**config.mk**
```make
export PLATFORM = asap7
export DESIGN_NAME = hazard_stall_ctrl_flat
export DESIGN_NICKNAME = d
export VERILOG_FILES = /design/src/rtl/hazard_stall_ctrl_if.sv /design/src/rtl/hazard_stall_ctrl.sv /design/src/flat_wrapper.sv
export SDC_FILE = /design/constraint.sdc
export NUM_CORES = 1
export LEC_CHECK = 0
export BUFFER_PORTS_ARGS = -buffer_cell BUFx2_ASAP7_75t_R
export CELL_PAD_IN_SITES_DETAIL_PLACEMENT = 0
export CELL_PAD_IN_SITES_GLOBAL_PLACEMENT = 1
export CORE_UTILIZATION = 45
export CORNER = TC
export CTS_CLUSTER_SIZE = 24
export DETAILED_ROUTE_END_ITERATION = 8
export PLACE_DENSITY_LB_ADDON = 0.12
export SYNTH_ARGS = -nofsm -noshare
export SYNTH_HDL_FRONTEND = slang
export SYNTH_SLANG_ARGS = --single-unit
```
**constraint.sdc**
```tcl
# times in ps, capacitances in fF
create_clock -name clk -period 780 [get_ports clk]
set_input_delay 0 -clock clk [delete_from_list [all_inputs] [get_ports clk]]
set_output_delay 0 -clock clk [all_outputs]
set_load 5 [all_outputs]
```
**src/rtl/hazard_stall_ctrl_if.sv**
```systemverilog
// Pipeline hazard bus: ID/EXE hazard sources and memory status in, stage enables/flush/bubble/freeze
// and performance/status observables out. master = pipeline side, slave = stall controller.
interface hazard_stall_ctrl_if #(
  parameter int CNT_W = 16
);
  logic [4:0]       ID_reg_address_rs;
  logic [4:0]       ID_reg_address_rt;
  logic             ID_uses_rt;
  logic             EXE_mem_read;
  logic [4:0]       EXE_reg_address_rt;
  logic             branch_taken;
  logic             jump;
  logic             mem_busy;
  logic             pc_write;
  logic             IF_ID_write;
  logic             IF_ID_flush;
  logic             ID_EXE_write;
  logic             ID_EXE_bubble;
  logic             pipe_freeze;
  logic [1:0]       state;
  logic [CNT_W-1:0] stall_count;
  logic [CNT_W-1:0] flush_count;
  logic             mem_timeout;

  modport master (
    output ID_reg_address_rs, ID_reg_address_rt, ID_uses_rt, EXE_mem_read,
           EXE_reg_address_rt, branch_taken, jump, mem_busy,
    input  pc_write, IF_ID_write, IF_ID_flush, ID_EXE_write, ID_EXE_bubble,
           pipe_freeze, state, stall_count, flush_count, mem_timeout
  );

  modport slave (
    input  ID_reg_address_rs, ID_reg_address_rt, ID_uses_rt, EXE_mem_read,
           EXE_reg_address_rt, branch_taken, jump, mem_busy,
    output pc_write, IF_ID_write, IF_ID_flush, ID_EXE_write, ID_EXE_bubble,
           pipe_freeze, state, stall_count, flush_count, mem_timeout
  );
endinterface

```
**src/rtl/hazard_stall_ctrl.sv**
```systemverilog
// Stall/flush sequencer: combinational stage controls from state+inputs (0 cycles), registered state/counters.
// Priority per cycle: memory freeze > load-use bubble > branch/jump flush (masked in FLUSH) > run.
module hazard_stall_ctrl #(
  parameter int CNT_W       = 16,
  parameter int MEM_TIMEOUT = 64
) (
  input  logic                clk,
  input  logic                rst,
  hazard_stall_ctrl_if.slave  bus
);

  localparam int BW = $clog2(MEM_TIMEOUT + 1);
  localparam logic [CNT_W-1:0] CNT_MAX  = '1;
  localparam logic [BW-1:0]    BUSY_SAT = BW'(MEM_TIMEOUT);
  localparam logic [BW-1:0]    BUSY_END = BW'(MEM_TIMEOUT - 1);

  typedef enum logic [1:0] {
    RUN        = 2'd0,
    LOAD_STALL = 2'd1,
    MEM_WAIT   = 2'd2,
    FLUSH      = 2'd3
  } state_t;

  state_t           state_q, state_d;
  logic [CNT_W-1:0] stall_q, stall_d;
  logic [CNT_W-1:0] flush_q, flush_d;
  logic [BW-1:0]    busy_q, busy_d;
  logic             timeout_q, timeout_d;

  logic lu;
  logic redirect;
  logic pc_write, ifid_write, ifid_flush, idex_write, idex_bubble, freeze;

  // Register $0 is hardwired, so a load targeting it can never hazard.
  always_comb begin
    lu = bus.EXE_mem_read && (bus.EXE_reg_address_rt != 5'd0) &&
         ((bus.EXE_reg_address_rt == bus.ID_reg_address_rs) ||
          (bus.ID_uses_rt && (bus.EXE_reg_address_rt == bus.ID_reg_address_rt)));
    redirect = (bus.branch_taken || bus.jump) && (state_q != FLUSH);
  end

  always_comb begin
    pc_write    = 1'b1;
    ifid_write  = 1'b1;
    ifid_flush  = 1'b0;
    idex_write  = 1'b1;
    idex_bubble = 1'b0;
    freeze      = 1'b0;
    state_d     = RUN;
    if (rst) begin
      state_d = RUN;
    end else if (bus.mem_busy) begin
      pc_write   = 1'b0;
      ifid_write = 1'b0;
      idex_write = 1'b0;
      freeze     = 1'b1;
      state_d    = MEM_WAIT;
    end else if (lu) begin
      // Branch/jump outcome is ignored: the ID operands are stale until the load lands.
      pc_write    = 1'b0;
      ifid_write  = 1'b0;
      idex_bubble = 1'b1;
      state_d     = LOAD_STALL;
    end else if (redirect) begin
      ifid_flush = 1'b1;
      state_d    = FLUSH;
    end
  end

  always_comb begin
    stall_d   = stall_q;
    flush_d   = flush_q;
    busy_d    = '0;
    timeout_d = timeout_q;
    if (!pc_write && (stall_q != CNT_MAX)) stall_d = stall_q + 1'b1;
    if (ifid_flush && (flush_q != CNT_MAX)) flush_d = flush_q + 1'b1;
    if (bus.mem_busy) begin
      busy_d = (busy_q == BUSY_SAT) ? busy_q : busy_q + 1'b1;
      if (busy_q == BUSY_END) timeout_d = 1'b1;
    end
  end

  always_ff @(posedge clk) begin
    if (rst) begin
      state_q   <= RUN;
      stall_q   <= '0;
      flush_q   <= '0;
      busy_q    <= '0;
      timeout_q <= 1'b0;
    end else begin
      state_q   <= state_d;
      stall_q   <= stall_d;
      flush_q   <= flush_d;
      busy_q    <= busy_d;
      timeout_q <= timeout_d;
    end
  end

  assign bus.pc_write      = pc_write;
  assign bus.IF_ID_write   = ifid_write;
  assign bus.IF_ID_flush   = ifid_flush;
  assign bus.ID_EXE_write  = idex_write;
  assign bus.ID_EXE_bubble = idex_bubble;
  assign bus.pipe_freeze   = freeze;
  assign bus.state         = state_q;
  assign bus.stall_count   = stall_q;
  assign bus.flush_count   = flush_q;
  assign bus.mem_timeout   = timeout_q;

endmodule

```
**src/flat_wrapper.sv**
```systemverilog
// flat-port wrapper written by rule: the top's interface ports become plain ports
module hazard_stall_ctrl_flat 
#(
  parameter int CNT_W       = 16,
  parameter int MEM_TIMEOUT = 64
)
  (clk, rst, bus_ID_reg_address_rs, bus_ID_reg_address_rt, bus_ID_uses_rt, bus_EXE_mem_read, bus_EXE_reg_address_rt, bus_branch_taken, bus_jump, bus_mem_busy, bus_pc_write, bus_IF_ID_write, bus_IF_ID_flush, bus_ID_EXE_write, bus_ID_EXE_bubble, bus_pipe_freeze, bus_state, bus_stall_count, bus_flush_count, bus_mem_timeout);
  hazard_stall_ctrl_if #(.CNT_W(CNT_W)) bus_i ();
  input  logic clk;
  input  logic rst;
  input wire logic [$bits(bus_i.ID_reg_address_rs)-1:0] bus_ID_reg_address_rs;
  input wire logic [$bits(bus_i.ID_reg_address_rt)-1:0] bus_ID_reg_address_rt;
  input wire logic [$bits(bus_i.ID_uses_rt)-1:0] bus_ID_uses_rt;
  input wire logic [$bits(bus_i.EXE_mem_read)-1:0] bus_EXE_mem_read;
  input wire logic [$bits(bus_i.EXE_reg_address_rt)-1:0] bus_EXE_reg_address_rt;
  input wire logic [$bits(bus_i.branch_taken)-1:0] bus_branch_taken;
  input wire logic [$bits(bus_i.jump)-1:0] bus_jump;
  input wire logic [$bits(bus_i.mem_busy)-1:0] bus_mem_busy;
  output wire logic [$bits(bus_i.pc_write)-1:0] bus_pc_write;
  output wire logic [$bits(bus_i.IF_ID_write)-1:0] bus_IF_ID_write;
  output wire logic [$bits(bus_i.IF_ID_flush)-1:0] bus_IF_ID_flush;
  output wire logic [$bits(bus_i.ID_EXE_write)-1:0] bus_ID_EXE_write;
  output wire logic [$bits(bus_i.ID_EXE_bubble)-1:0] bus_ID_EXE_bubble;
  output wire logic [$bits(bus_i.pipe_freeze)-1:0] bus_pipe_freeze;
  output wire logic [$bits(bus_i.state)-1:0] bus_state;
  output wire logic [$bits(bus_i.stall_count)-1:0] bus_stall_count;
  output wire logic [$bits(bus_i.flush_count)-1:0] bus_flush_count;
  output wire logic [$bits(bus_i.mem_timeout)-1:0] bus_mem_timeout;
  assign bus_i.ID_reg_address_rs = bus_ID_reg_address_rs;
  assign bus_i.ID_reg_address_rt = bus_ID_reg_address_rt;
  assign bus_i.ID_uses_rt = bus_ID_uses_rt;
  assign bus_i.EXE_mem_read = bus_EXE_mem_read;
  assign bus_i.EXE_reg_address_rt = bus_EXE_reg_address_rt;
  assign bus_i.branch_taken = bus_branch_taken;
  assign bus_i.jump = bus_jump;
  assign bus_i.mem_busy = bus_mem_busy;
  assign bus_pc_write = bus_i.pc_write;
  assign bus_IF_ID_write = bus_i.IF_ID_write;
  assign bus_IF_ID_flush = bus_i.IF_ID_flush;
  assign bus_ID_EXE_write = bus_i.ID_EXE_write;
  assign bus_ID_EXE_bubble = bus_i.ID_EXE_bubble;
  assign bus_pipe_freeze = bus_i.pipe_freeze;
  assign bus_state = bus_i.state;
  assign bus_stall_count = bus_i.stall_count;
  assign bus_flush_count = bus_i.flush_count;
  assign bus_mem_timeout = bus_i.mem_timeout;
  hazard_stall_ctrl #(.CNT_W(CNT_W), .MEM_TIMEOUT(MEM_TIMEOUT)) u_core (.clk(clk), .rst(rst), .bus(bus_i));
endmodule
```
**asap7_excerpts/config.mk**
```make
# Excerpt of asap7/config.mk
# The design's config.mk overrides what is set with ?=.
export DONT_USE_CELLS          = *x1p*_ASAP7* *xp*_ASAP7*
export DONT_USE_CELLS          += SDF* ICG*
export MIN_ROUTING_LAYER       ?= M2
export MIN_CLK_ROUTING_LAYER   ?= M4
export MAX_ROUTING_LAYER       ?= M7
```
**asap7_excerpts/tech.lef**
```lef
# Excerpt of asap7/lef/asap7_tech_1x_201209.lef
LAYER M2
  TYPE ROUTING ;
  DIRECTION HORIZONTAL ;
  WIDTH 0.018 ;
  PITCH 0.045 0.036 ;
END M2
LAYER M3
  TYPE ROUTING ;
  DIRECTION VERTICAL ;
  PITCH 0.036 ;
  WIDTH 0.018 ;
END M3
LAYER M4
  TYPE ROUTING ;
  DIRECTION HORIZONTAL ;
  PITCH 0.048 ;
  WIDTH 0.024 ;
END M4
LAYER M5
  TYPE ROUTING ;
  DIRECTION VERTICAL ;
  PITCH 0.048 ;
  WIDTH 0.024 ;
END M5
LAYER M6
  TYPE ROUTING ;
  DIRECTION HORIZONTAL ;
  PITCH 0.064 ;
  WIDTH 0.032 ;
END M6
LAYER M7
  TYPE ROUTING ;
  DIRECTION VERTICAL ;
  PITCH 0.064 ;
  WIDTH 0.032 ;
  TYPE ROUTING ;
  DIRECTION VERTICAL ;
END M7
# Excerpt of asap7/lef/asap7sc7p5t_28_R_1x_220121a.lef
SITE asap7sc7p5t
  CLASS CORE ;
  SIZE 0.054 BY 0.270 ;
END asap7sc7p5t
```
**asap7_excerpts/setRC.tcl**
```tcl
# Excerpt of asap7/setRC.tcl
# kohm/um and fF/um, for estimates until the routed wires are extracted.
set_layer_rc -layer M2 -resistance 4.62311E-02 -capacitance 1.84542E-01
set_layer_rc -layer M3 -resistance 3.63251E-02 -capacitance 1.53955E-01
set_layer_rc -layer M4 -resistance 2.03083E-02 -capacitance 1.89434E-01
set_layer_rc -layer M5 -resistance 1.93005E-02 -capacitance 1.71593E-01
set_layer_rc -layer M6 -resistance 1.18619E-02 -capacitance 1.76146E-01
set_layer_rc -layer M7 -resistance 1.25311E-02 -capacitance 1.47030E-01
set_wire_rc -signal -resistance 3.23151E-02 -capacitance 1.73323E-01
set_wire_rc -clock -resistance 5.13971E-02 -capacitance 1.44549E-01
```
**asap7_excerpts/cells.lib**
```liberty
/* An excerpt, not the whole library; the values are those that the flow read. Cells: for some kinds
   of gate, the type with the most total area after synthesis (run 1). It also covers part of the
   worst setup path after layout (run 1). Some of that path's arcs have their delay table, with only
   the index points near the path's slews and loads. The other tables are samples, cut to their
   first index points. All files have the units and conditions of the first. Everything else is left
   out. */
/* asap7/lib/NLDM/asap7sc7p5t_AO_RVT_TT_nldm_211120.lib.gz */
library (asap7sc7p5t_AO_RVT_TT_nldm_211120) {
  delay_model : table_lookup;
  capacitive_load_unit (1,ff);
  leakage_power_unit : "1pW";
  time_unit : "1ps";
  voltage_unit : "1V";
  input_threshold_pct_fall : 50;
  input_threshold_pct_rise : 50;
  nom_temperature : 25;
  nom_voltage : 0.7;
  output_threshold_pct_fall : 50;
  output_threshold_pct_rise : 50;
  slew_lower_threshold_pct_fall : 10;
  slew_lower_threshold_pct_rise : 10;
  slew_upper_threshold_pct_fall : 90;
  slew_upper_threshold_pct_rise : 90;
  operating_conditions (PVT_0P7V_25C) {
    process : 1;
    temperature : 25;
    voltage : 0.7;
  }
  power_lut_template (power_template_7x7_x1) {
    variable_1 : input_transition_time;
    variable_2 : total_output_net_capacitance;
  }
  cell (AO21x1_ASAP7_75t_R) {
    area : 0.08748;
    leakage_power () {
      value : 121.333;
    }
    pin (Y) {
      direction : output;
      function : "(A1 * A2) + (B)";
      internal_power () {
        related_pin : "B";
        when : "(!A1 * !A2)";
        rise_power (power_template_7x7_x1) {
          index_1 ("5, 10, 20");
          index_2 ("0.72, 1.44, 2.88");
          values ( \
            "0.101072, 0.105126, 0.108445", \
            "0.096912, 0.100737, 0.104178", \
            "0.092836, 0.0960597, 0.100402" \
          );
        }
      }
    }
    pin (A1) {
      direction : input;
      capacitance : 0.556025;
      rise_capacitance : 0.556025;
      fall_capacitance : 0.547479;
    }
    pin (A2) {
      direction : input;
      capacitance : 0.57002;
      rise_capacitance : 0.57002;
      fall_capacitance : 0.56961;
    }
    pin (B) {
      direction : input;
      capacitance : 0.570737;
      rise_capacitance : 0.56451;
      fall_capacitance : 0.570737;
    }
  }
}
/* asap7/lib/NLDM/asap7sc7p5t_OA_RVT_TT_nldm_211120.lib.gz */
library (asap7sc7p5t_OA_RVT_TT_nldm_211120) {
  lu_table_template (delay_template_7x7_x1) {
    variable_1 : input_net_transition;
    variable_2 : total_output_net_capacitance;
  }
  cell (OA211x2_ASAP7_75t_R) {
    area : 0.11664;
    pin (Y) {
      direction : output;
      function : "(A1 * B * C) + (A2 * B * C)";
      timing () {
        related_pin : "A2";
        timing_sense : positive_unate;
        timing_type : combinational;
        cell_rise (delay_template_7x7_x1) {
          index_1 ("20, 40, 80");
          index_2 ("1.44, 2.88, 5.76");
          values ( \
            "29.9906, 34.1595, 41.0495", \
            "35.6082, 39.7212, 46.6285", \
            "43.3734, 47.622, 54.6366" \
          );
        }
      }
    }
    pin (A1) {
      direction : input;
      capacitance : 0.488092;
      rise_capacitance : 0.483123;
      fall_capacitance : 0.488092;
    }
    pin (A2) {
      direction : input;
      capacitance : 0.516908;
      rise_capacitance : 0.516651;
      fall_capacitance : 0.516908;
    }
    pin (B) {
      direction : input;
      capacitance : 0.393812;
      rise_capacitance : 0.393812;
      fall_capacitance : 0.387549;
    }
    pin (C) {
      direction : input;
      capacitance : 0.404454;
      rise_capacitance : 0.404454;
      fall_capacitance : 0.395856;
    }
  }
  cell (OA31x2_ASAP7_75t_R) {
    area : 0.2187;
    pin (Y) {
      direction : output;
      function : "(A1 * B1) + (A2 * B1) + (A3 * B1)";
      timing () {
        related_pin : "A2";
        timing_sense : positive_unate;
        timing_type : combinational;
        cell_fall (delay_template_7x7_x1) {
          index_1 ("10, 20, 40, 80");
          index_2 ("1.44, 2.88");
          values ( \
            "25.143, 28.68", \
            "27.5846, 31.1155", \
            "31.8682, 35.4348", \
            "37.9907, 41.7506" \
          );
        }
      }
    }
    pin (A1) {
      direction : input;
      capacitance : 0.881756;
      rise_capacitance : 0.865563;
      fall_capacitance : 0.881756;
    }
    pin (A2) {
      direction : input;
      capacitance : 0.886317;
      rise_capacitance : 0.871746;
      fall_capacitance : 0.886317;
    }
    pin (A3) {
      direction : input;
      capacitance : 1.06364;
      rise_capacitance : 1.06364;
      fall_capacitance : 1.06217;
    }
    pin (B1) {
      direction : input;
      capacitance : 0.5018;
      rise_capacitance : 0.5018;
      fall_capacitance : 0.494049;
    }
  }
}
/* asap7/lib/NLDM/asap7sc7p5t_SEQ_RVT_TT_nldm_220123.lib */
library (asap7sc7p5t_SEQ_RVT_TT_nldm_220123) {
  lu_table_template (delay_template_7x7) {
    variable_1 : input_net_transition;
    variable_2 : total_output_net_capacitance;
  }
  power_lut_template (passive_power_template_7x1) {
    variable_1 : input_transition_time;
  }
  cell (DFFHQNx1_ASAP7_75t_R) {
    area : 0.2916;
    leakage_power () {
      value : 229.737;
    }
    pin (QN) {
      direction : output;
      function : "IQN";
      timing () {
        related_pin : "CLK";
        timing_sense : non_unate;
        timing_type : rising_edge;
        cell_fall (delay_template_7x7) {
          index_1 ("10, 20, 40");
          index_2 ("1.44, 2.88");
          values ( \
            "52.3665, 60.6831", \
            "55.6394, 63.9543", \
            "61.2689, 69.5821" \
          );
        }
      }
    }
    pin (CLK) {
      direction : input;
      capacitance : 0.474736;
      rise_capacitance : 0.474467;
      fall_capacitance : 0.474736;
      internal_power () {
        when : "(!D * !QN)";
        fall_power (passive_power_template_7x1) {
          index_1 ("5, 10");
          values ( \
            "0.573837, 0.570405" \
          );
        }
      }
    }
    pin (D) {
      direction : input;
      capacitance : 0.558822;
      rise_capacitance : 0.558822;
      fall_capacitance : 0.555706;
    }
    ff (IQN,IQNN) {
      clocked_on : "CLK";
      next_state : "!D";
    }
  }
}
/* asap7/lib/NLDM/asap7sc7p5t_SIMPLE_RVT_TT_nldm_211120.lib.gz */
library (asap7sc7p5t_SIMPLE_RVT_TT_nldm_211120) {
  lu_table_template (delay_template_7x7_x1) {
    variable_1 : input_net_transition;
    variable_2 : total_output_net_capacitance;
  }
  cell (AND3x1_ASAP7_75t_R) {
    area : 0.08748;
    leakage_power () {
      value : 100.76;
    }
    pin (Y) {
      direction : output;
      function : "(A * B * C)";
    }
    pin (A) {
      direction : input;
      capacitance : 0.589755;
      rise_capacitance : 0.589102;
      fall_capacitance : 0.589755;
    }
    pin (B) {
      direction : input;
      capacitance : 0.553015;
      rise_capacitance : 0.553015;
      fall_capacitance : 0.541101;
    }
    pin (C) {
      direction : input;
      capacitance : 0.55229;
      rise_capacitance : 0.55229;
      fall_capacitance : 0.539277;
    }
  }
  cell (AND3x2_ASAP7_75t_R) {
    area : 0.10206;
    pin (Y) {
      direction : output;
      function : "(A * B * C)";
      timing () {
        related_pin : "C";
        timing_sense : positive_unate;
        timing_type : combinational;
        cell_fall (delay_template_7x7_x1) {
          index_1 ("10, 20");
          index_2 ("23.04, 46.08, 92.16");
          values ( \
            "56.0749, 93.5979, 168.503", \
            "59.8454, 97.3404, 172.246" \
          );
        }
      }
    }
    pin (A) {
      direction : input;
      capacitance : 0.590458;
      rise_capacitance : 0.589166;
      fall_capacitance : 0.590458;
    }
    pin (B) {
      direction : input;
      capacitance : 0.550805;
      rise_capacitance : 0.550805;
      fall_capacitance : 0.539369;
    }
    pin (C) {
      direction : input;
      capacitance : 0.584114;
      rise_capacitance : 0.584114;
      fall_capacitance : 0.571866;
    }
  }
  cell (NAND3x1_ASAP7_75t_R) {
    area : 0.16038;
    pin (Y) {
      direction : output;
      function : "(!A) + (!B) + (!C)";
      timing () {
        related_pin : "B";
        timing_sense : negative_unate;
        timing_type : combinational;
        cell_rise (delay_template_7x7_x1) {
          index_1 ("80, 160, 320");
          index_2 ("0.72, 1.44, 2.88, 5.76");
          values ( \
            "32.4495, 37.5574, 46.3341, 60.4061", \
            "45.3231, 52.1617, 63.9104, 83.2583", \
            "64.6074, 73.8031, 90.1958, 115.506" \
          );
        }
      }
    }
    pin (A) {
      direction : input;
      capacitance : 1.29358;
      rise_capacitance : 1.29249;
      fall_capacitance : 1.29358;
    }
    pin (B) {
      direction : input;
      capacitance : 1.26033;
      rise_capacitance : 1.26033;
      fall_capacitance : 1.20717;
    }
    pin (C) {
      direction : input;
      capacitance : 1.208;
      rise_capacitance : 1.208;
      fall_capacitance : 1.14982;
    }
  }
  cell (OR5x1_ASAP7_75t_R) {
    area : 0.11664;
    pin (Y) {
      direction : output;
      function : "(A) + (B) + (C) + (D) + (E)";
      timing () {
        related_pin : "E";
        timing_sense : positive_unate;
        timing_type : combinational;
        cell_fall (delay_template_7x7_x1) {
          index_1 ("20, 40");
          index_2 ("1.44, 2.88, 5.76");
          values ( \
            "52.9409, 60.2208, 72.0801", \
            "56.1852, 63.4548, 75.3126" \
          );
        }
      }
    }
    pin (A) {
      direction : input;
      capacitance : 0.516661;
      rise_capacitance : 0.516661;
      fall_capacitance : 0.515297;
    }
    pin (B) {
      direction : input;
      capacitance : 0.469667;
      rise_capacitance : 0.458156;
      fall_capacitance : 0.469667;
    }
    pin (C) {
      direction : input;
      capacitance : 0.468006;
      rise_capacitance : 0.456165;
      fall_capacitance : 0.468006;
    }
    pin (D) {
      direction : input;
      capacitance : 0.468636;
      rise_capacitance : 0.457041;
      fall_capacitance : 0.468636;
    }
    pin (E) {
      direction : input;
      capacitance : 0.505944;
      rise_capacitance : 0.493509;
      fall_capacitance : 0.505944;
    }
  }
  cell (XNOR2x2_ASAP7_75t_R) {
    area : 0.16038;
    leakage_power () {
      value : 236.537;
    }
    pin (Y) {
      direction : output;
      function : "(A * B) + (!A * !B)";
    }
    pin (A) {
      direction : input;
      capacitance : 0.972655;
      rise_capacitance : 0.968393;
      fall_capacitance : 0.972655;
    }
    pin (B) {
      direction : input;
      capacitance : 0.940348;
      rise_capacitance : 0.940348;
      fall_capacitance : 0.83577;
    }
  }
}
```
==> Word-level counts from Yosys, hierarchy flattened <==
Cells that the tools add are included.
{ "classes": {"muxes": 17, "n_eq_ne": 7, "n_addsub": 3, "reduce_logical": 13, "bitwise_logic": 1} }
{ "op_table": {"columns": ["operator", "n"], "rows": [
  ["$add A16 B1 Y16 const B", 2],
  ["$ne A16 B16 Y1 const B", 2],
  ["$mux W1", 14],
  ["$eq A5 B5 Y1", 2],
  ["$add A7 B1 Y7 const B", 1],
  ["$eq A7 B6 Y1 const B", 1],
  ["$eq A7 B7 Y1 const B", 1],
  ["$logic_and A1 B1 Y1", 6],
  ["$mux W2", 3],
  ["$reduce_bool A5 Y1", 1],
  ["$reduce_or A2 Y1", 2],
  ["$logic_or A1 B1 Y1", 2],
  ["$ne A2 B2 Y1 const B", 1],
  ["$reduce_and A2 Y1", 1],
  ["$logic_not A1 Y1", 1],
  ["$not A1 Y1", 1]
]} }
{ "word_totals": {"regBits": 42, "wordCells": 47, "out_inout_bits": 41} }

==> Logic depth before layout (Yosys ltp) <==
Gate-level depths: netlist (run 1).
{ "depth": {"word_depth": 9, "mapped_depth": 8} }

==> Worst setup path before layout (run 1) <==
Ideal clock, no wire load.
{ "synth_timing": {"path_type": "register to register", "startpoint": "register u_core.stall_q[4], in the netlist u_core.bus.stall_count[4]", "endpoint": "register u_core.stall_q[9], in the netlist u_core.bus.stall_count[9]", "path_stages_with_launch": 9, "required_time_ps": 759.8, "n_path_buf": 2, "period_less_slack_ps": 326.4, "setup_time_ps": 20.2, "setup_slack_ps": 453.6, "arrival_ps": 306.3, "path_cell_list": "DFFHQNx1 -> OR5x1 -> OR5x1 -> OA31x2 -> AND3x2 -> BUFx6f -> BUFx12f -> NAND3x2 -> AND3x2"} }
{ "synth_between": {"elab_chain_cells": 2, "elab_cells_between_ends": 3} }
{ "synth_lines": {"columns": ["element", "line", "rtl"], "rows": [
  ["start, declared", "hazard_stall_ctrl.sv:25", "logic [CNT_W-1:0] stall_q, stall_d;"],
  ["start signal, assigned", "hazard_stall_ctrl.sv:92", "stall_q <= stall_d;"],
  ["parallel branches: the longest is 2 deep, another holds $add A16 B1 Y16", null, null]
]} }
Parallel ways; which one is timed is not known.
A chain may end at the register's enable or synchronous reset.

==> Worst setup path after layout (run 1) <==
{ "layout_timing": {"startpoint": "register u_core.stall_q[4], in the netlist u_core.bus.stall_count[4]", "endpoint": "register u_core.stall_q[14], in the netlist u_core.bus.stall_count[14]"} }
Same word-level chain as after synthesis.

==> Cells and area after synthesis (run 1), for the excerpt's cell types <==
{ "synth_cell_usage": {"columns": ["cell_type", "n", "total_area_um2"], "rows": [
  ["DFFHQNx1", 42, 12.247],
  ["AO21x1", 26, 2.274],
  ["XNOR2x2", 12, 1.925],
  ["AND3x1", 20, 1.750],
  ["OA31x2", 4, 0.875],
  ["OR5x1", 6, 0.700],
  ["AND3x2", 4, 0.408],
  ["OA211x2", 3, 0.350],
  ["NAND3x1", 1, 0.160],
  ["types not in the excerpt (23)", 142, 12.830],
  ["total", 260, 33.519]
]} }

==> Cell delays on the worst setup path of the routed design (run 1) <==
Loads are pin plus wire capacitance. Wire resistance can move a delay away from a plain table lookup.
{ "layout_launch": {"path_type": "register to register", "launch_clock_arrival_ps": 54.0} }
{ "layout_arcs": {"columns": ["cell_type", "arc", "edge_in_out", "wire_delay_in_ps", "input_transition_ps", "load_cap_fF", "cell_delay_ps"], "rows": [
  ["DFFHQNx1", "CLK->QN", "rise->fall", 0.0, 37.5, 2.39, 66.0],
  ["OR5x1", "E->Y", "fall->fall", 0.1, 32.2, 2.32, 59.3],
  ["OR5x1", "E->Y", "fall->fall", 0.2, 28.5, 3.16, 62.6],
  ["OA31x2", "A2->Y", "fall->fall", 0.4, 34.4, 0.68, 28.8],
  ["AND3x2", "C->Y", "fall->fall", 0.1, 10.6, 23.29, 54.4],
  ["NAND3x1", "B->Y", "fall->rise", 2.2, 91.0, 2.24, 44.7],
  ["OA211x2", "A2->Y", "rise->rise", 0.1, 46.0, 0.64, 34.5]
]} }
{ "layout_path_end": {"arrival_ps": 407.2, "required_time_ps": 825.6, "setup_slack_ps": 418.4} }

==> flow_metrics.tcl, run 1 <==
set metrics [dict create \
    grtUsageTotal 0.0707 \
    coreArea_um2 71.9 \
    syn_area_um2 33.5 \
    fmax_mhz 2770 \
    max_stage_delay_ps 66 \
    p_per_area_nw_per_um2 2750 \
    power_uw 110 \
    placed_area_um2 38.8 \
    min_period_ps 362 \
    rows 31 \
    grt_overflow_total 0 \
    syn-num-nets 282 \
    first_iter_violations 56 \
    hold_class "input pin to flip-flop" \
    dieArea_um2 113 \
    synth_cell_types 32 \
    arrival_ps 407 \
    yosysMostFrequentCell "DFFHQNx1" \
    cts_tree "built" \
    synthCells 260 \
    final_hold_viol_count 0 \
    drt-m2-wl_um 245 \
    timing.critical_path.max_delay_family "simple AND/OR/NAND/NOR gates" \
    worst_path_max_delay_cell "DFFHQNx1" \
    layout-drive-gt1-share 0.395 \
    dr.pass1.iters 3 \
    synthTopCellsByArea "DFFHQNx1 (37%), AO21x1 (6.8%), XNOR2x2 (5.7%)" \
    setup_viol 0 \
    via_per_inst 6.25 \
    fillers 421 \
    critPathRequiredTime_ps 826 \
    start_kind "flip-flop" \
    post-route-period-util 0.464 \
    ys_ff_latch 42 \
    cts_root_buf "BUFx2" \
    clk-insertion-delay-late_ps 54 \
    die_h_um 10.6 \
    nets 351 \
    wl_per_cell_um 1.60 \
    synth.avg_cell_area_um2 0.129 \
    final_area_um2 40.0 \
    drv_cap 0 \
    drc 0 \
    leakage_nw 35.2 \
    slew_violations 0 \
    critPathBufInv 0 \
    first_global_vias 2395 \
    die_w_um 10.6 \
    cts.sinks 42 \
    fin_skew_ps 4.62 \
    syn2layout_area_growth_pct 19.4 \
    ys_seq_area_frac 0.365 \
    async_reset_ff_frac 0 \
    grt_max_degree 28 \
    worst-path-max-fanout 25 \
    clk_path_buf_depth 2 \
    grt_pass1_wl_um 1040 \
    antenna_left 0 \
    yosysTopAreaCell "DFFHQNx1" \
    gp_congestion 0.513 \
    rsz0062_at_grt "false" \
    synth_top_area_share 0.365 \
    numPortBuffers 62 \
    slew_headroom 0.392 \
    cp-end-kind "flip-flop" \
    ctsHtreeMaxLevel 2 \
    num_antenna_cells 0 \
    hpwl_um 472 \
    crit_top_cell "OR5x1" \
    m4WireLength_um 64 \
    vias 2444 \
    synth_common_cells "DFFHQNx1 (42), INVx1 (40), AO21x1 (26)" \
    peakVddDrop_uv 763 \
    cts_buffers 5 \
    drt_wl_total_um 626 \
    synth_flop_cell "DFFHQNx1" \
    routed-wl-m3_um 291 \
    clk_pin_slew_ps 38 \
    worstSetupPathType "flip-flop to flip-flop" \
    worst_pin_slew_ps 195 \
    outcome "completed" \
    start_util 0.466 \
    setup_tns_ps 0 \
    ys_warn_count 1 \
    io_pins 63 \
    cp_cell_sequence "OR5x1, OR5x1, OA31x2, AND3x2, NAND3x1, OA211x2" \
]
==> per-stage QoR <==
step	instances	utilization	setup slack [ps]	hold slack [ps]
detailed placement	374	0.539	418	31.3
floorplan	260	-	454	1.85
global route	391	0.557	407	6.74
global placement	374	0.539	421	30.4
finish	391	0.557	418	8.48
CTS	391	0.557	418	6.21
==> cells by family after synthesis <==
logic type                Yosys count  share of synthesized area
AOI/OAI and AO/OA                  53                      0.185
xor gates and xnor gates           14                     0.0670
buffers and inverters              52                     0.0879
DFF                                42                      0.365
and+or+nand+nor                    99                      0.295
==> flip-flops by register name, indices dropped and copies added (netlist names) <==
signal / flops
u_core.bus.flush_count: 16
u_core.bus.mem_timeout: 1
u_core.busy_q: 7
u_core.bus.stall_count: 16
u_core.bus.state: 2
==> worst paths after layout <==
| path | startpoint | endpoint | slack (ps) | cells past startpoint |
|---|---|---|---|---|
| max | u_core.bus.stall_count[4] | u_core.bus.stall_count[14] | 418 | 6 |
| min | bus_mem_busy | u_core.busy_q[2] | 8 | 4 |
| max reg2reg | u_core.bus.stall_count[4] | u_core.bus.stall_count[14] | 418 | 6 |
| min reg2reg | u_core.bus.stall_count[4] | u_core.bus.stall_count[4] | 54 | 1 |
==> layout make-up <==
type	instances	area, um2	area share
multi-input cells	166	18.3	0.458
flip-flops and latches	42	12.2	0.306
repair buffers	72	5.25	0.131
inverters	42	1.87	0.0466
well taps	62	1.81	0.0452
clock buffers	7	0.510	0.0128
==> timing repair <==
action                                 4_1_cts  5_1_grt
setup buffers                                0        0
endpoints found under the hold margin       17        0
hold buffers                                10        0
resized for setup                            0        0
==> layer usage <==
metal / part of all wire / up-vias / global-route usage
M1: - / 1018 / -
M2: 0.39 / 1281 / 0.146
M3: 0.46 / 112 / 0.136
M4: 0.10 / 33 / 0.0374
M5: 0.038 / 0 / 0.0264
M6: 0 / 0 / 0
M7: 0 / - / 0
==> worst register-to-register path: cells and delay by family, from the launching register on <==
| family | cells | stage delay, ps |
|---|---|---|
| and+or+nand+nor | 4 | 223 |
| DFF | 1 | 66 |
| AOI/OAI and AO/OA | 2 | 64 |
==> power breakdown <==
part / internal (mW) / leakage (nW) / switching, mW
Clock: 0.00908 / 0.477 / 0.0200
Sequential: 0.0640 / 9.22 / 0.000789
Combinational: 0.00745 / 25.5 / 0.00857
==> placed cells by master (no fill, tap or decap) <==
master    Yosys  final
AO32x1        2      2
XNOR2x2      12     12
NOR2x1        9      9
OA211x2       3      3
AND2x2       10     10
NAND3x2       2      2
OR4x1         4      4
NAND3x1       1      1
AND3x2        4      4
AOI21x1       5      5
AND3x1       20     20
OR5x1         6      6
AOI211x1      3      3
BUFx2         6     79
AO21x1       26     26
AO211x2       2      2
OR3x1        12     12
OR2x2         7      7
NOR3x1        4      4
OA31x2        4      4
AND5x1        4      4
INVx2         2      2
DFFHQNx1     42     42
NAND2x1      13     13
OA21x2        3      3
OAI21x1       5      5
AND4x1        3      3
XOR2x2        2      2
INVx1        40     40
No activity file was read; power rests on OpenSTA's default activity.
==> inputs of run 2 (changes only) <==
--- a/config.mk
+++ b/config.mk
@@ -8,7 +8,7 @@
 export BUFFER_PORTS_ARGS = -buffer_cell BUFx2_ASAP7_75t_R
 export CELL_PAD_IN_SITES_DETAIL_PLACEMENT = 0
 export CELL_PAD_IN_SITES_GLOBAL_PLACEMENT = 1
-export CORE_UTILIZATION = 45
+export CORE_UTILIZATION = 38
 export CORNER = TC
 export CTS_CLUSTER_SIZE = 24
 export DETAILED_ROUTE_END_ITERATION = 8
==> constraint.sdc (replaced) <==
# times in ps, capacitances in fF
create_clock -name clk -period 330 [get_ports clk]
set_input_delay 0 -clock clk [delete_from_list [all_inputs] [get_ports clk]]
set_output_delay 0 -clock clk [all_outputs]
set_load 5 [all_outputs]
==> run 2 against run 1 <==
  * Sequential share of layout area decreased by 1.9 points
  * Critical endpoint is now u_core.bus.stall_count[5]
  * Non-clock buffer count grew 24
  * Clock power rose to 3.0 times the previous value
  * Via count up 3.9%
  * Worst hold slack worse by 3.4 ps
  * Final cell count increased by 7.9%
  * Flip-flop and latch count unchanged
  * Largest power group unchanged
  * Power increased to 2.5 times the previous value
  * Clock skew is 0.32 ps higher
  * Global-route usage shrank 0.51 points
  * Combinational power grew to 2.6 times the previous value
==> flow_metrics.tcl, run 2 (synthesized netlist as in run 1, its figures left out) <==
set metrics [dict create \
    outcome "completed" \
    drt_wl_total_um 659 \
    critPathBufInv 1 \
    critPathRequiredTime_ps 373 \
    worst-path-max-fanout 13 \
    cp_cell_sequence "OR5x1, OR5x1, OA31x2, AND3x2, BUFx6f, NAND2x1, AND3x2" \
    layout-drive-gt1-share 0.438 \
    cts.sinks 42 \
    die_w_um 11.4 \
    grt-busiest-layer "M2" \
    grt_use_m3 0.121 \
    grt_max_degree 17 \
    cts_tree "built" \
    placed_area_um2 41.1 \
    min_period_ps 320 \
    timing.critical_path.max_delay_family "simple AND/OR/NAND/NOR gates" \
    die_h_um 11.4 \
    setup_viol 0 \
    cp-end-kind "flip-flop" \
    pwr-share-comb 0.148 \
    io_pins 63 \
    clk_path_buf_depth 2 \
    fmax_mhz 3120 \
    via_per_inst 6.02 \
    start_kind "flip-flop" \
    max_stage_delay_ps 62 \
    rows 34 \
    syn2layout_area_growth_pct 27.2 \
    first_global_vias 2516 \
    clk-insertion-delay-late_ps 54 \
    leakage_nw 40.2 \
    start_util 0.391 \
    grtUsageTotal 0.0656 \
    cts_buffers 5 \
    nets 375 \
    final_area_um2 42.6 \
    worstSetupPathType "flip-flop to flip-flop" \
    layout_common_cells "BUFx2 (79), DFFHQNx1 (42), INVx1 (40)" \
    instances_no_fill 422 \
    grt_pass1_wl_um 1100 \
    slew_violations 0 \
    hpwl_um 531 \
    post-route-period-util 0.970 \
    worst_pin_slew_ps 118 \
    clk_pin_slew_ps 40 \
    slew_headroom 0.631 \
    dieArea_um2 130 \
    worst_path_max_delay_cell "DFFHQNx1" \
    grt_overflow_total 0 \
    coreArea_um2 85.8 \
    seq_power_share 0.544 \
    hold_class "input pin to flip-flop" \
    vias 2540 \
    num_antenna_cells 0 \
    dr.pass1.iters 3 \
    setup_tns_ps 0 \
    fin_util 0.497 \
    ctsHtreeMaxLevel 2 \
    peakVddDrop_uv 2260 \
    first_iter_violations 48 \
    grt_use_m2 0.149 \
    antenna_left 0 \
    numPortBuffers 62 \
    rsz0062_at_grt "false" \
    gp_congestion 0.525 \
    p_int_uw 208 \
    ctsResizeCount 0 \
    wl_per_cell_um 1.56 \
    fin_skew_ps 4.94 \
    arrival_ps 363 \
    switchingPower_uw 72.3 \
    pwr-share-clk 0.308 \
    sw_frac_of_total 0.258 \
    post-place-cells 403 \
    final_common_cell "BUFx2" \
    drv_cap 0 \
    drc 0 \
    fillers 477 \
    final_hold_viol_count 0 \
    cts_root_buf "BUFx2" \
    p_per_area_nw_per_um2 6570 \
    use_m4 0.0284 \
]
[run 2: cell types whose count changed in the layout (fill, tap and decap cells not counted)]
| cell | delta |
|---|---|
| BUFx3 | +21 |
| BUFx4f | +1 |
| BUFx10 | +1 |
| BUFx6f | +2 |
[run 2: repair_timing]
item                                    CTS  global route
setup buffers                             0             0
hold buffers                             11             0
hold endpoints to repair                 10             0
endpoints found under the setup margin    0             0
[run 2: stage by stage]
step / hold slack, ps / setup WS (ps) / power [mW]
3_5_place_dp: 21.1 / 13.8 / 0.199
5_1_grt: 5.54 / 2.70 / 0.288
3_3_place_gp: 21.0 / 17.4 / 0.199
4_1_cts: 3.75 / 12.8 / 0.282
2_1_floorplan: 1.85 / 3.56 / 0.189
6_report: 5.04 / 9.94 / 0.280
[run 2: power by group through the flow]
stage,Clock (mW),Sequential [mW],Combinational [mW]
6_report,0.0862,0.152,0.0416
5_1_grt,0.0918,0.153,0.0435
4_1_cts,0.0879,0.152,0.0420
3_5_place_dp,0,0.159,0.0400
3_3_place_gp,0,0.159,0.0399
2_1_floorplan,0,0.160,0.0288
[run 2: worst min-delay path: stages]
cell      delay, ps
BUFx2            13
BUFx2            16
BUFx2            19
BUFx2            21
AOI211x1         10
[run 2: worst paths after layout]
kind / from / endpoint / slack [ps] / depth (start not counted)
max: u_core.bus.stall_count[3] / u_core.bus.stall_count[5] / 10 / 7
min: rst / u_core.bus.flush_count[11] / 5 / 5
max reg2reg: u_core.bus.stall_count[3] / u_core.bus.stall_count[5] / 10 / 7
min reg2reg: u_core.bus.stall_count[10] / u_core.bus.stall_count[10] / 55 / 1
[run 2: layout make-up]
cell class / count / area, um2 / share of cell area
clock buffer: 8 / 0.758 / 0.0178
inverter: 42 / 1.87 / 0.0438
timing repair buffer: 96 / 7.45 / 0.175
sequential: 42 / 12.2 / 0.287
multi-input combinational: 166 / 18.3 / 0.430
tap: 68 / 1.98 / 0.0465
[run 2: layer usage]
layer  part of all wire  routed length, um
M3                 0.44                293
M2                 0.41                272
M6                    0                  0
M5                0.047                 31
M4                0.093                 61
M7                    0                  0
